**src/rtl/fft_stage_sequencer_pkg.sv**
```systemverilog
// Shared definitions for the FFT stage sequencer: state encoding and counter widths.
package fft_stage_sequencer_pkg;

  localparam int FRAME_CNT_W = 16;

  typedef enum logic [1:0] {
    ST_IDLE = 2'd0,
    ST_IN   = 2'd1,
    ST_SS   = 2'd2,
    ST_OUT  = 2'd3
  } state_t;

  function automatic logic is_busy(input state_t s);
    return s != ST_IDLE;
  endfunction

endpackage

```
**src/rtl/fft_stage_sequencer_watchdog.sv**
```systemverilog
// Busy-state watchdog: counts cycles while count is high, saturating at TIMEOUT.
module fft_watchdog #(
  parameter int TIMEOUT = 1024
) (
  input  logic clk,
  input  logic rst,
  input  logic clear,
  input  logic count,
  output logic expired
);

  localparam int CW = $clog2(TIMEOUT + 1);
  localparam logic [CW-1:0] LIMIT = CW'(TIMEOUT);

  logic [CW-1:0] cnt_q, cnt_d;

  always_comb begin
    cnt_d = cnt_q;
    if (clear) begin
      cnt_d = '0;
    end else if (count && cnt_q != LIMIT) begin
      cnt_d = cnt_q + CW'(1);
    end
  end

  // Asserted during the TIMEOUT-th counted cycle so a registered flag rises at its end.
  assign expired = count && !clear && (cnt_q >= LIMIT - CW'(1));

  always_ff @(posedge clk or posedge rst) begin
    if (rst) cnt_q <= '0;
    else     cnt_q <= cnt_d;
  end

endmodule

```
**src/rtl/fft_stage_sequencer.sv**
```systemverilog
// Sequences one FFT frame: input load, LOG_N-1 ping-pong stage passes, output drain.
// Handshake: every *_start is a registered one-cycle pulse; the matching *_finished is a one-cycle pulse back.
module fft_stage_sequencer
  import fft_stage_sequencer_pkg::*;
#(
  parameter int N       = 16,
  parameter int LOG_N   = 4,
  parameter int TIMEOUT = 1024
) (
  input  logic                   clk,
  input  logic                   rst,
  input  logic                   enable,
  input  logic                   b2s_finished,
  input  logic                   ss_finished,
  input  logic                   s2o_finished,
  output logic                   b2s_start,
  output logic                   ss_start,
  output logic [LOG_N-1:0]       ss_index,
  output logic                   ss_mode,
  output logic                   s2o_start,
  output logic                   s2o_bank,
  output logic                   busy,
  output logic [FRAME_CNT_W-1:0] frame_count,
  output logic                   error,
  output state_t                 dbg_state_o
);

  state_t                 state_q, state_d;
  logic                   b2s_start_q, b2s_start_d;
  logic                   ss_start_q, ss_start_d;
  logic                   s2o_start_q, s2o_start_d;
  logic [LOG_N-1:0]       ss_index_q, ss_index_d;
  logic                   ss_mode_q, ss_mode_d;
  logic                   s2o_bank_q, s2o_bank_d;
  logic [FRAME_CNT_W-1:0] frame_count_q, frame_count_d;
  logic                   error_q, error_d;
  logic                   armed_q;
  logic                   mismatch;
  logic                   wd_clear, wd_count, wd_expired;

  fft_watchdog #(.TIMEOUT(TIMEOUT)) u_watchdog (
    .clk     (clk),
    .rst     (rst),
    .clear   (wd_clear),
    .count   (wd_count),
    .expired (wd_expired)
  );

  assign mismatch = (b2s_finished && state_q != ST_IN) ||
                    (ss_finished  && state_q != ST_SS) ||
                    (s2o_finished && state_q != ST_OUT);
  assign wd_count = is_busy(state_q);

  always_comb begin
    state_d       = state_q;
    b2s_start_d   = 1'b0;
    ss_start_d    = 1'b0;
    s2o_start_d   = 1'b0;
    ss_index_d    = ss_index_q;
    ss_mode_d     = ss_mode_q;
    s2o_bank_d    = s2o_bank_q;
    frame_count_d = frame_count_q;
    error_d       = error_q;
    wd_clear      = 1'b0;
    case (state_q)
      ST_IDLE: begin
        wd_clear = 1'b1;
        // armed_q holds off the first edge after reset release.
        if (enable && armed_q) begin
          b2s_start_d = 1'b1;
          state_d     = ST_IN;
        end
      end
      ST_IN: begin
        if (b2s_finished) begin
          wd_clear = 1'b1;
          if (LOG_N == 1) begin
            s2o_start_d = 1'b1;
            s2o_bank_d  = 1'b0;
            state_d     = ST_OUT;
          end else begin
            ss_start_d = 1'b1;
            ss_index_d = '0;
            ss_mode_d  = 1'b0;
            state_d    = ST_SS;
          end
        end
      end
      ST_SS: begin
        if (ss_finished) begin
          wd_clear = 1'b1;
          if (int'(ss_index_q) < LOG_N - 2) begin
            ss_index_d = ss_index_q + LOG_N'(1);
            ss_mode_d  = ~ss_mode_q;
            ss_start_d = 1'b1;
          end else begin
            s2o_bank_d  = ~ss_mode_q;
            s2o_start_d = 1'b1;
            state_d     = ST_OUT;
          end
        end
      end
      ST_OUT: begin
        if (s2o_finished) begin
          wd_clear      = 1'b1;
          frame_count_d = frame_count_q + FRAME_CNT_W'(1);
          if (enable) begin
            b2s_start_d = 1'b1;
            state_d     = ST_IN;
          end else begin
            state_d = ST_IDLE;
          end
        end
      end
      default: state_d = ST_IDLE;
    endcase
    if (mismatch || wd_expired) error_d = 1'b1;
  end

  always_ff @(posedge clk or posedge rst) begin
    if (rst) begin
      state_q       <= ST_IDLE;
      b2s_start_q   <= 1'b0;
      ss_start_q    <= 1'b0;
      s2o_start_q   <= 1'b0;
      ss_index_q    <= '0;
      ss_mode_q     <= 1'b0;
      s2o_bank_q    <= 1'b0;
      frame_count_q <= '0;
      error_q       <= 1'b0;
      armed_q       <= 1'b0;
    end else begin
      state_q       <= state_d;
      b2s_start_q   <= b2s_start_d;
      ss_start_q    <= ss_start_d;
      s2o_start_q   <= s2o_start_d;
      ss_index_q    <= ss_index_d;
      ss_mode_q     <= ss_mode_d;
      s2o_bank_q    <= s2o_bank_d;
      frame_count_q <= frame_count_d;
      error_q       <= error_d;
      armed_q       <= 1'b1;
    end
  end

  assign b2s_start   = b2s_start_q;
  assign ss_start    = ss_start_q;
  assign s2o_start   = s2o_start_q;
  assign ss_index    = ss_index_q;
  assign ss_mode     = ss_mode_q;
  assign s2o_bank    = s2o_bank_q;
  assign busy        = is_busy(state_q);
  assign frame_count = frame_count_q;
  assign error       = error_q;
  assign dbg_state_o = state_q;

endmodule

```
**config.mk**
```make
export PLATFORM = ihp-sg13g2
export DESIGN_NAME = fft_stage_sequencer
export DESIGN_NICKNAME = d
export VERILOG_FILES = /design/src/rtl/fft_stage_sequencer_pkg.sv /design/src/rtl/fft_stage_sequencer_watchdog.sv /design/src/rtl/fft_stage_sequencer.sv
export SDC_FILE = /design/constraint.sdc
export NUM_CORES = 1
export LEC_CHECK = 0
export BUFFER_PORTS_ARGS = -buffer_cell sg13g2_buf_2
export CORE_ASPECT_RATIO = 1.5
export CORE_MARGIN = 20
export CORE_UTILIZATION = 30
export CTS_CLUSTER_DIAMETER = 40
export DETAILED_ROUTE_END_ITERATION = 8
export REMOVE_ABC_BUFFERS = 1
export SETUP_SLACK_MARGIN = 0.05
export SKIP_CTS_REPAIR_TIMING = 1
export SYNTH_ARGS = -nofsm -noshare
export SYNTH_HDL_FRONTEND = slang
export SYNTH_SLANG_ARGS = --single-unit
```
**constraint.sdc**
```tcl
create_clock -name clk -period 1.2 [get_ports clk]
set_input_delay 0.12 -clock clk [delete_from_list [all_inputs] [get_ports clk]]
set_output_delay 0.12 -clock clk [all_outputs]
set_load 0.02 [all_outputs]
```
# Word level (Yosys, flattened, before mapping)

Cells that the tools add are included.

Flip-flop bits (word level): 40

$lt $le $gt $ge: 2
Bitwise gates (word level): 2
Reductions and logical operators: 19
Equal/unequal tests: 13
Add/sub/neg operators: 3
Mux-type cells: 31

Operator list:

| cell                                                                                  | count |
|---|---|
| 11-bit 2-to-1 mux                                                                     | 2 |
| 16-bit by 1-bit adder with 16-bit output, second input constant                       | 1 |
| 2-bit != test, second input constant                                                  | 8 |
| 1-bit 2-to-1 mux                                                                      | 15 |
| 4-bit 2-to-1 mux                                                                      | 3 |
| 11-bit by 1-bit adder with 11-bit output, second input constant                       | 1 |
| 11-bit by 10-bit greater-or-equal comparator with 1-bit output, second input constant | 1 |
| 11-bit != test, second input constant                                                 | 1 |
| 2-bit 2-to-1 mux                                                                      | 5 |
| 2-bit one-hot mux with 4 select lines                                                 | 1 |
| 4-bit one-hot mux with 2 select lines                                                 | 1 |
| 1-bit logical AND                                                                     | 7 |
| 1-bit one-hot mux with 2 select lines                                                 | 3 |
| 2-bit nonzero test                                                                    | 3 |
| 5-bit AND reduction                                                                   | 1 |
| 4-bit by 1-bit adder with 4-bit output, second input constant                         | 1 |
| 2-bit equality test, second input constant                                            | 2 |
| 4-bit by 2-bit < comparator with 1-bit output, second input constant                  | 1 |
| 1-bit one-hot mux with 4 select lines                                                 | 1 |
| 4-bit AND reduction                                                                   | 1 |
| 1-bit logical OR                                                                      | 3 |
| 3-bit AND reduction                                                                   | 1 |
| 2-bit by 1-bit equality test with 1-bit output, second input constant                 | 1 |
| 2-bit zero test                                                                       | 1 |
| 4 further kinds                                                                       | 5 |

# Longest topological paths before layout

Gate-level depths: netlist (run 1).

Word-level depth: 6
Gate-level depth with buffers: 5
Gate-level depth less buffers: 4

# Modules after synthesis

Synthesis (run 1) repeated with hierarchy kept, for this count alone.

Cell total of the unflattened synthesis: 172
Area, all modules: 3363.9 um2

Modules (own cells, without submodules):

| module              | area each (um2) | seq. area each (um2) | instances | cells an instance |
|---|---|---|---|---|
| fft_stage_sequencer | 2289.8          | 1420.7               | 1         | 111 |
| fft_watchdog        | 1074.1          | 538.9                | 1         | 61 |

# Worst setup path before layout (run 1)

OpenSTA, ideal clock, no wires.

Path type: flip-flop to flip-flop
Start point: reg state_q[0], in the netlist dbg_state_o[0]
End point: reg frame_count_q[11], in the netlist frame_count[11]
Setup time: 0.125 ns
Path slack: -0.057 ns
Data arrival time: 1.133 ns
Data required time: 1.075 ns
Cell stages (with the launch flop): 5
Buffers on the path: 0
Cells stage by stage: dfrbpq_1 -> nand4_1 -> nor4_2 -> nand4_1 -> xnor2_1

Cells in the longest elaborated chain, start to end: 2

RTL lines:

| element                              | RTL line                   | RTL |
|---|---|---|
| from (decl)                          | fft_stage_sequencer.sv:28  | `state_t state_q, state_d;` |
| from (signal assigned)               | fft_stage_sequencer.sv:133 | `state_q <= state_d;` |
| 2-bit equality test                  | fft_stage_sequencer.sv:65  | `case (state_q)` |
| 2-bit AND reduction (no source line) | --                         |  |
| to (signal assigned)                 | fft_stage_sequencer.sv:140 | `frame_count_q <= frame_count_d;` |
| to (decl)                            | fft_stage_sequencer.sv:35  | `logic [FRAME_CNT_W-1:0] frame_count_q, frame_count_d;` |

Every way passes these cells.
A chain may end at the register's enable or synchronous reset.

# Worst setup path in the final report (run 1)

Start point: reg state_q[1], in the netlist dbg_state_o[1]
End point: out busy

Cells in the longest elaborated chain, start to end: 1

RTL lines:

| element            | RTL line                      | RTL |
|---|---|---|
| 2-bit nonzero test | fft_stage_sequencer_pkg.sv:14 | `return s != ST_IDLE;` |
| to (decl)          | fft_stage_sequencer.sv:22     | `output logic busy,` |

Every way passes these cells.

==> reports/results.ini, run 1 <==
[status]
run_status = finished clean

[synthesis]
synth_cells = 169
synth-compound-area-share_pct = 4.29
synthSimpleGateAreaFrac_pct = 20.8
syn_area_um2 = 3250
netlist-cell-type-count = 23
postSynthRegisterBits = 40
synth_seq_area_share_pct = 60.3
postSynthAreaPerCell_um2 = 19.2
yosysWarnings = 1
yosys-mux-area-fraction_pct = 1.12
combinational_family_with_the_most_area_after_synthesis = simple AND/OR/NAND/NOR gates
synthXorXnorAreaFrac_pct = 11.6

[floorplanning]
placeableCoreArea_um2 = 10500
design.die.area_um2 = 20900
die_width_um = 125
row_count = 33
ios = 35
floorplan.die.height_um = 168
initial_utilization_pct = 30.9
tap_cells = 0

[cells_and_area]
final_common_cell = dfrbpq_1
antennaDiodeCount = 0
post-route-cell-area_um2 = 3850
nets = 239
proportion_of_layout_cells_with_a_drive_suffix_above_1_pct = 20.8
synthToLayoutAreaGrowth_pct = 18.5
final_cell_count_no_fill = 231
layout_common_cells = dfrbpq_1, buf_2, nor2_1, xnor2_1, buf_1

[worst_setup_path]
critPathMaxStageDelay_ps = 180
cp-startpoint = dbg_state_o[1]$_DFFE_PP0P_
cp_cell_sequence = buf_1 > buf_1 > nor2_1 > inv_1 > buf_2
required_ps = 1080
start_to_end_type_of_the_worst_setup_path = reg2out
r2r_start = dbg_state_o[1]$_DFFE_PP0P_
worst-path-buf-inv = 4
worst-endpoint-arrival_ps = 910
crit-reg2reg-capture = ss_index[0]$_DFFE_PP0P_
top_cell_family_by_delay_on_the_critical_path = buffers and inverters
crit_slowest_cell = dfrbpq_1
critical_path.max_fanout = 8
reg2reg_slack_ps = 180
rr_worst_depth = 5
setup.worst_path.end_class = output pin
critical_path.most_common_cell = buf_1
worst_setup_path_start_kind = flop

[place]
detailed_placement_hpwl_um = 4290
place_congestion = 0.503
cell_count_after_placement = 222
place.port_buffers = 34
preCtsSetupSlack_ps = 93.2
placed_area_um2 = 3720

[clocking]
worst_skew_pair.late_latency_ps = 220
ctsLongestPathBuffers = 2
root_buffer = buf_4
cts_buffers = 9
cts_htree_levels = 3
tritoncts = built
cts_num_sinks = 40
clk_transition_reported_paths_ps = 40

[sta]
post_route_minimum_period_ps = 1030
fanout_violations = 0
hold_slack_ps = 62.0
worst_relative_slew_slack_pct = 90.7
skew_ps = 2.54
fin_crit_sh_pct = 85.7
tns_ps = 0
slew_violations = 0
setup_repair_after_global_routing_missed_its_margin = no
final-setup-viol-count = 0
worst_margin_pin_slew_ps = 233
worst_slack_ps = 172
finalHoldViolations = 0
timing.fmax_mhz = 973

[grt]
antenna_violations_before_repair = 0
first_global_vias = 1382
grt_start_max_net_pins = 9
grt_pass1_wl_um = 8780
grt_use_total_pct = 3.92
overflow = 0

[drt]
drt_wl_total_um = 5430
detail_route.first_pass.iterations = 4
vias = 1323
detail_route.drc_violations = 0
first_iter_violations = 42
vias_per_cell = 5.73
detail-route-antenna-nets = 0
wl_per_cell_um = 23.5

[worst_hold_path]
hold_path.class = in2reg
whs_endpoint = b2s_start$_DFF_PP0_
worstHoldStart = enable
whs_path_depth = 2

[power]
power_per_cell_area_nw_per_um2 = 943
peakVddDrop_uv = 10700
p_leak_nw = 431

[flow_run]
max_cap_violations = 0

==> routing by layer <==
layer | routed length (um) | share of wire, % | track usage [%]
Metal5 | 0 | 0 | 0
Metal4 | 55 | 1.0 | 0
Metal2 | 3110 | 57 | 10.6
Metal3 | 2270 | 42 | 5.68
==> how the worst max path moves through the flow <==
stage / end / slack, ps / cells after the start
after detailed placement: frame_count[10]$_DFFE_PP0P_ / 90 / 7
after floorplan: frame_count[11]$_DFFE_PP0P_ / -120 / 4
final: busy / 170 / 5
after global routing: frame_count[10]$_DFFE_PP0P_ / 80 / 6
after global placement: frame_count[10]$_DFFE_PP0P_ / 110 / 7
after CTS: frame_count[10]$_DFFE_PP0P_ / 120 / 6
==> cell usage after synthesis, drive strengths merged <==
cell type  number  area (um^2)
a21oi          10         90.7
a22oi           2         21.7
and2            3         27.2
and3            3         38.1
and4            3         43.5
buf             1         7.26
dfrbpq         40         1960
inv             9         49.0
mux2            2         36.3
nand2          12         87.1
nand2b          5         45.4
nand3           6         54.4
nand4           8         87.1
nor2           23          167
nor2b           4         36.3
nor3            5         45.4
nor4            2         32.7
o21ai           3         27.2
or2             1         10.9
tiehi           1         7.26
xnor2          17          247
xor2            9          131
==> through the flow <==
step,total power [mW],utilization [%]
after floorplan,2.77,-
after global placement,3.12,35.3
after detailed placement,3.13,35.3
after CTS,3.68,36.6
after global routing,3.83,36.6
final,3.63,36.6
==> logic make-up after synthesis <==
logic type | Yosys count
simple gates | 75
other cells | 1
buf+inv | 10
compound gates | 15
mux | 2
flops | 40
xor+xnor | 26
==> final cells by class <==
type,count,area (um^2)
Multi-Input combinational cell,118,1230
Sequential cell,40,1960
Inverter,9,49.0
Timing Repair Buffer,54,479
Tie cell,1,7.26
Fill cell,692,6680
Clock buffer,9,131
==> flip-flops by register name, summed over array words and instances (netlist names) <==
register	cells
s2o_bank	1
u_watchdog.cnt_q	11
ss_mode	1
s2o_start	1
b2s_start	1
error	1
ss_start	1
frame_count	16
armed_q	1
ss_index	4
dbg_state_o	2
==> where the power goes <==
part | internal [mW] | switching, mW
Combinational | 0.357 | 0.488
Sequential | 2.13 | 0.118
Clock | 0.274 | 0.271
No activity file was read; power rests on OpenSTA's default activity.
==> run 2, diff against run 1 <==
--- a/config.mk
+++ b/config.mk
@@ -16,4 +16,5 @@
 export SKIP_CTS_REPAIR_TIMING = 1
 export SYNTH_ARGS = -nofsm -noshare
 export SYNTH_HDL_FRONTEND = slang
+export SYNTH_HIERARCHICAL = 1
 export SYNTH_SLANG_ARGS = --single-unit
==> reports/results.ini, run 2 <==
[status]
run_status = finished clean

[worst_setup_path]
worst-endpoint-arrival_ps = 1180  ; +270 ps
required_ps = 1300  ; +220 ps
setup.worst_path.end_class = flop
critical_path.max_fanout = 6  ; -2
start_to_end_type_of_the_worst_setup_path = reg2reg
worst_setup_path_start_kind = flop

[synthesis]
synth_cells = 172  ; +1.8%
synth_most_common_cell = dfrbpq_1
postSynthRegisterBits = 40  ; unchanged
postSynthAreaPerCell_um2 = 19.6  ; +1.7%
synth-main-ff-cell = dfrbpq_1
synthTopCellsByArea = dfrbpq_1, xnor2_1, xor2_1, nor2_1, nand3_1
leading_post_synthesis_cells_by_instance_count = dfrbpq_1, nor2_1, nand3_1, xnor2_1, xor2_1
netlist-cell-type-count = 25  ; +8.7%
syn_area_um2 = 3360  ; +3.5%
synth_seq_area_share_pct = 58.3  ; -2.0 points
synth_top_area_share_pct = 58.3  ; -2.0 points
yosysTopAreaCell = dfrbpq_1
yosysWarnings = 4  ; +3

[place]
place.port_buffers = 34  ; unchanged
place_congestion = 0.527  ; +4.7%
cell_count_after_placement = 217  ; -2.3%
detailed_placement_hpwl_um = 4470  ; +4.1%
placed_area_um2 = 3700  ; -0.54%

[clocking]
root_buffer = buf_4
worst_skew_pair.late_latency_ps = 220  ; about the same
cts_htree_levels = 3  ; unchanged
cts_num_sinks = 40  ; unchanged
tritoncts = built
ctsLongestPathBuffers = 2  ; unchanged
cts_buffers = 9  ; unchanged
clk_transition_reported_paths_ps = 40  ; about the same

[power]
internal_power_mw = 2.73  ; -0.90%
peakVddDrop_uv = 3330  ; -69%
power.switching_fraction_pct = 24.2  ; +0.044 points
power.clock.fraction_pct = 15.6  ; +0.6 points
p_switching_uw = 872  ; -0.66%
power.share.combinational_pct = 22.1  ; -1.1 points
p_leak_nw = 437  ; +1.5%
power.sequential.fraction_pct = 62.3  ; +0.6 points
power_per_cell_area_nw_per_um2 = 925  ; -1.9%

[drt]
detailroute.wirelength.metal4_um = 22  ; -60%
detail_route.first_pass.iterations = 4  ; unchanged
vias_per_cell = 5.60  ; -2.3%
vias = 1304  ; -1.4%
detail-route-antenna-nets = 0  ; unchanged
detail_route.drc_violations = 0  ; unchanged
metal3_routed_length_um = 2320  ; +2.3%
first_iter_violations = 55  ; +31%
wl_per_cell_um = 24.8  ; +5.5%
drt_wl_total_um = 5780  ; +6.4%
wl_metal2_um = 3440  ; +11%

[worst_hold_path]
hold_path.class = in2reg

[sta]
fanout_violations = 0  ; unchanged
final-setup-viol-count = 0  ; unchanged
fin_crit_sh_pct = 90.0  ; +4.3 points
finalHoldViolations = 0  ; unchanged
setup_repair_after_global_routing_missed_its_margin = yes
worst_margin_pin_slew_ps = 227  ; -6.52 ps
post_route_minimum_period_ps = 1080  ; +51.9 ps
skew_ps = 3.40  ; +0.856 ps
timing.fmax_mhz = 926  ; -4.8%
slew_violations = 0  ; unchanged
worst_relative_slew_slack_pct = 91.0  ; +0.26 points

[cells_and_area]
layout_common_cells = dfrbpq_1, buf_2, nor2_1, buf_1
nets = 241  ; +0.84%
proportion_of_layout_cells_with_a_drive_suffix_above_1_pct = 22.7  ; +2.0 points
final_cell_count_no_fill = 233  ; +0.87%
utilization_after_layout_pct = 36.4  ; -0.21 points
largest_register_ffs = 16  ; unchanged
antennaDiodeCount = 0  ; unchanged
post-route-cell-area_um2 = 3900  ; +1.1%
synthToLayoutAreaGrowth_pct = 15.9

[grt]
grt_use_total_pct = 3.85  ; -0.072 points
first_global_vias = 1317  ; -4.7%
overflow = 0  ; unchanged
grt_pass1_wl_um = 8760  ; -0.25%
grt_start_max_net_pins = 9  ; unchanged
antenna_violations_before_repair = 0  ; unchanged

[floorplanning]
design.die.area_um2 = 21500  ; +2.5%
floorplan.die.height_um = 170  ; +1.3%
die_width_um = 126  ; +1.2%
tap_cells = 0  ; unchanged
row_count = 33  ; unchanged
ios = 35  ; unchanged
initial_utilization_pct = 31.4  ; +0.53 points
placeableCoreArea_um2 = 10700  ; +1.7%

[flow_run]
max_cap_violations = 0  ; unchanged

## run 2: metal layers
layer / global-route usage [%] / part of all wire [%]
Metal2: 10.3 / 59
Metal3: 5.69 / 40
Metal4: 0 / 0.38
Metal5: 0 / 0
## run 2: stage by stage
| step | setup slack [ps] | total power, mW | TNS, ps | hold WS, ps |
|---|---|---|---|---|
| 6_report | 120 | 3.60 | 0 | 57.9 |
| 5_1_grt | 27.4 | 3.77 | 0 | 37.1 |
| 4_1_cts | 24.7 | 3.62 | 0 | 46.9 |
| 3_5_place_dp | 26.4 | 3.05 | 0 | 272 |
| 3_3_place_gp | 70.1 | 3.04 | 0 | 272 |
| 2_1_floorplan | -70.2 | 2.70 | -367 | 209 |
## run 2: path summary, 6_finish.rpt
check                                            start                     endpoint  slack [ps]  cells after the start
setup / recovery            dbg_state_o[0]$_DFFE_PP0P_            error$_DFFE_PP0P_         120                      9
hold / removal                                  enable          b2s_start$_DFF_PP0_          60                      2
setup reg to reg            dbg_state_o[0]$_DFFE_PP0P_            error$_DFFE_PP0P_         120                      9
hold reg to reg            frame_count[15]$_DFFE_PP0P_  frame_count[15]$_DFFE_PP0P_         280                      1
max in group asynchronous                          rst  frame_count[10]$_DFFE_PP0P_         680                      3
min in group asynchronous                          rst   frame_count[1]$_DFFE_PP0P_         220                      2
## run 2: power by group through the flow
stage | Combinational [mW] | Sequential [mW] | Clock (mW)
after floorplan | 0.337 | 2.37 | 0
after global placement | 0.784 | 2.26 | 0
after detailed placement | 0.790 | 2.26 | 0
after CTS | 0.797 | 2.24 | 0.583
after global routing | 0.878 | 2.27 | 0.627
final | 0.797 | 2.24 | 0.562
## run 2: cell type report
type | count | area [um^2]
timing repair buffer | 57 | 481
multi-input combinational | 118 | 1270
inverter | 8 | 43.5
tie | 1 | 7.26
clock buffer | 9 | 131
fill | 710 | 6820
sequential | 40 | 1970
## run 2: kinds of logic after synthesis
kind of cell	synth area share, %
AND/OR/NAND/NOR	22.2
XOR/XNOR	11.2
flip-flops	58.3
multiplexers	1.62
other	0.216
AO/OA/AOI/OAI	2.70
buffers and inverters	3.83
## run 2: worst max-delay path, cell delays in order (launching register included)
cell      delay, ps
dfrbpq_1        210
buf_2           120
buf_1           120
nor2b_1          40
a21oi_1          70
a21oi_1         110
nand2b_1        110
a21oi_1          90
nor2_1           50
o21ai_1          30
==> run 3, diff against run 2 <==
--- a/config.mk
+++ b/config.mk
@@ -9,6 +9,7 @@
 export CORE_ASPECT_RATIO = 1.5
 export CORE_MARGIN = 20
 export CORE_UTILIZATION = 30
+export CTS_BUF_LIST = sg13g2_buf_16
 export CTS_CLUSTER_DIAMETER = 40
 export DETAILED_ROUTE_END_ITERATION = 8
 export REMOVE_ABC_BUFFERS = 1
==> reports/results.ini, run 3 (synthesis gave the netlist of run 2 again) <==
[sta]
slew_violations = 0  ; unchanged
fin_crit_sh_pct = 89.7  ; -0.27 points
hold_slack_ps = 127  ; +69.0 ps
setup_repair_after_global_routing_missed_its_margin = yes
final-setup-viol-count = 0  ; unchanged
fanout_violations = 0  ; unchanged
timing.fmax_mhz = 929  ; +0.30%
worst_relative_slew_slack_pct = 91.0  ; about the same
finalHoldViolations = 0  ; unchanged
post_route_minimum_period_ps = 1080  ; -3.21 ps
worst_margin_pin_slew_ps = 227  ; +0.123 ps
skew_ps = 1.72  ; -1.68 ps

[cells_and_area]
synthToLayoutAreaGrowth_pct = 24.1
nets = 241  ; unchanged
layout_common_cells = dfrbpq_1, buf_2, nor2_1, buf_1
proportion_of_layout_cells_with_a_drive_suffix_above_1_pct = 22.7  ; unchanged
antennaDiodeCount = 0  ; unchanged
largest_register_ffs = 16  ; unchanged

[floorplanning]
ios = 35  ; unchanged
placeableCoreArea_um2 = 10700  ; unchanged
row_count = 33  ; unchanged
floorplan.die.height_um = 170  ; unchanged
design.die.area_um2 = 21500  ; unchanged
tap_cells = 0  ; unchanged
die_width_um = 126  ; unchanged
initial_utilization_pct = 31.4  ; unchanged

[worst_setup_path]
setup.worst_path.end_class = flop
critical_path.most_common_cell = a21oi_1
worst-endpoint-arrival_ps = 1110  ; -70 ps
start_to_end_type_of_the_worst_setup_path = reg2reg
crit_slowest_cell = dfrbpq_1
critical_path.max_fanout = 6  ; unchanged
worst_setup_path_start_kind = flop
cp_cell_sequence = buf_2 > buf_1 > nor2b_1 > a21oi_1 > a21oi_1 > nand2b_1 > a21oi_1 > nor2_1 > o21ai_1
required_ps = 1230  ; -70 ps
critPathMaxStageDelay_ps = 200  ; about the same

[grt]
grt_pass1_wl_um = 8860  ; +1.1%
grt_use_total_pct = 3.87  ; +0.019 points
grt_start_max_net_pins = 9  ; unchanged
first_global_vias = 1318  ; +0.076%
antenna_violations_before_repair = 0  ; unchanged
overflow = 0  ; unchanged

[clocking]
ctsLongestPathBuffers = 2  ; unchanged
tritoncts = built
clk_transition_reported_paths_ps = 20  ; -20 ps
cts_htree_levels = 3  ; unchanged
root_buffer = buf_16
worst_skew_pair.late_latency_ps = 160  ; -60 ps
cts_buffers = 9  ; unchanged
cts_num_sinks = 40  ; unchanged

[drt]
drt_wl_total_um = 5810  ; +0.55%
wl_per_cell_um = 25.0  ; +0.55%
first_iter_violations = 55  ; unchanged
vias_per_cell = 5.63  ; +0.61%
maxUsedRoutingLayer = Metal4
detail_route.drc_violations = 0  ; unchanged
vias = 1312  ; +0.61%
detailroute.wirelength.metal4_um = 9  ; -59%
detail-route-antenna-nets = 0  ; unchanged
detail_route.first_pass.iterations = 4  ; unchanged
wl_metal2_um = 3510  ; +2.0%
metal3_routed_length_um = 2300  ; -0.99%

[flow_run]
max_cap_violations = 0  ; unchanged

[status]
run_status = finished clean

[place]
detailed_placement_hpwl_um = 4470  ; unchanged
place_congestion = 0.527  ; unchanged
place.port_buffers = 34  ; unchanged

[worst_hold_path]
hold_path.class = in2reg

[power]
p_total_mw = 4.56  ; +27%
power_per_cell_area_nw_per_um2 = 1090  ; +18%
peakVddDrop_uv = 4640  ; +39%
p_leak_nw = 430  ; -1.6%

-- run 3: area by class of cell --
cell class / count / area [um^2]
sequential: 40 / 1970
clock buffer: 9 / 408
fill: 684 / 6540
multi-input combinational: 118 / 1270
tie: 1 / 7.26
timing repair buffer: 57 / 481
inverter: 8 / 43.5
-- run 3: critical path, delay by kind of cell (launching register included) --
| kind | cells | cell delay, ps |
|---|---|---|
| simple gates | 3 | 200 |
| compound gates | 4 | 300 |
| flops | 1 | 200 |
| buf+inv | 2 | 240 |
-- run 3: stage by stage --
stage	worst slack (ps)	util, %	cell area (um^2)	TNS (ps)	std cells
floorplan	-70.2	-	3280	-367	167
global placement	70.1	34.6	3700	0	217
detailed placement	26.4	34.6	3700	0	217
CTS	31.9	38.4	4110	0	226
global route	32.7	39.0	4170	0	233
finish	123	39.0	4170	0	233
-- run 3: report_power, final --
part / switching (mW) / total (mW) / internal, mW
Combinational: 0.462 / 0.800 / 0.338
Sequential: 0.128 / 2.26 / 2.13
Clock: 0.419 / 1.51 / 1.09
Total: 1.01 / 4.56 / 3.55
-- run 3: per-layer routing --
layer,global-route usage (%),vias to the layer above
Metal5,0,-
Metal4,0,0
Metal3,5.60,4
Metal2,10.5,575
Metal1,-,733
-- run 3: worst paths after layout --
path	start	end	slack [ps]	depth (start not counted)
worst max-delay path	dbg_state_o[0]$_DFFE_PP0P_	error$_DFFE_PP0P_	120	9
worst min-delay path	enable	b2s_start$_DFF_PP0_	130	2
worst max register to register	dbg_state_o[0]$_DFFE_PP0P_	error$_DFFE_PP0P_	120	9
worst min register to register	frame_count[15]$_DFFE_PP0P_	frame_count[15]$_DFFE_PP0P_	270	1
max in group asynchronous	rst	frame_count[10]$_DFFE_PP0P_	620	3
min in group asynchronous	rst	armed_q$_DFF_PP0_	280	2
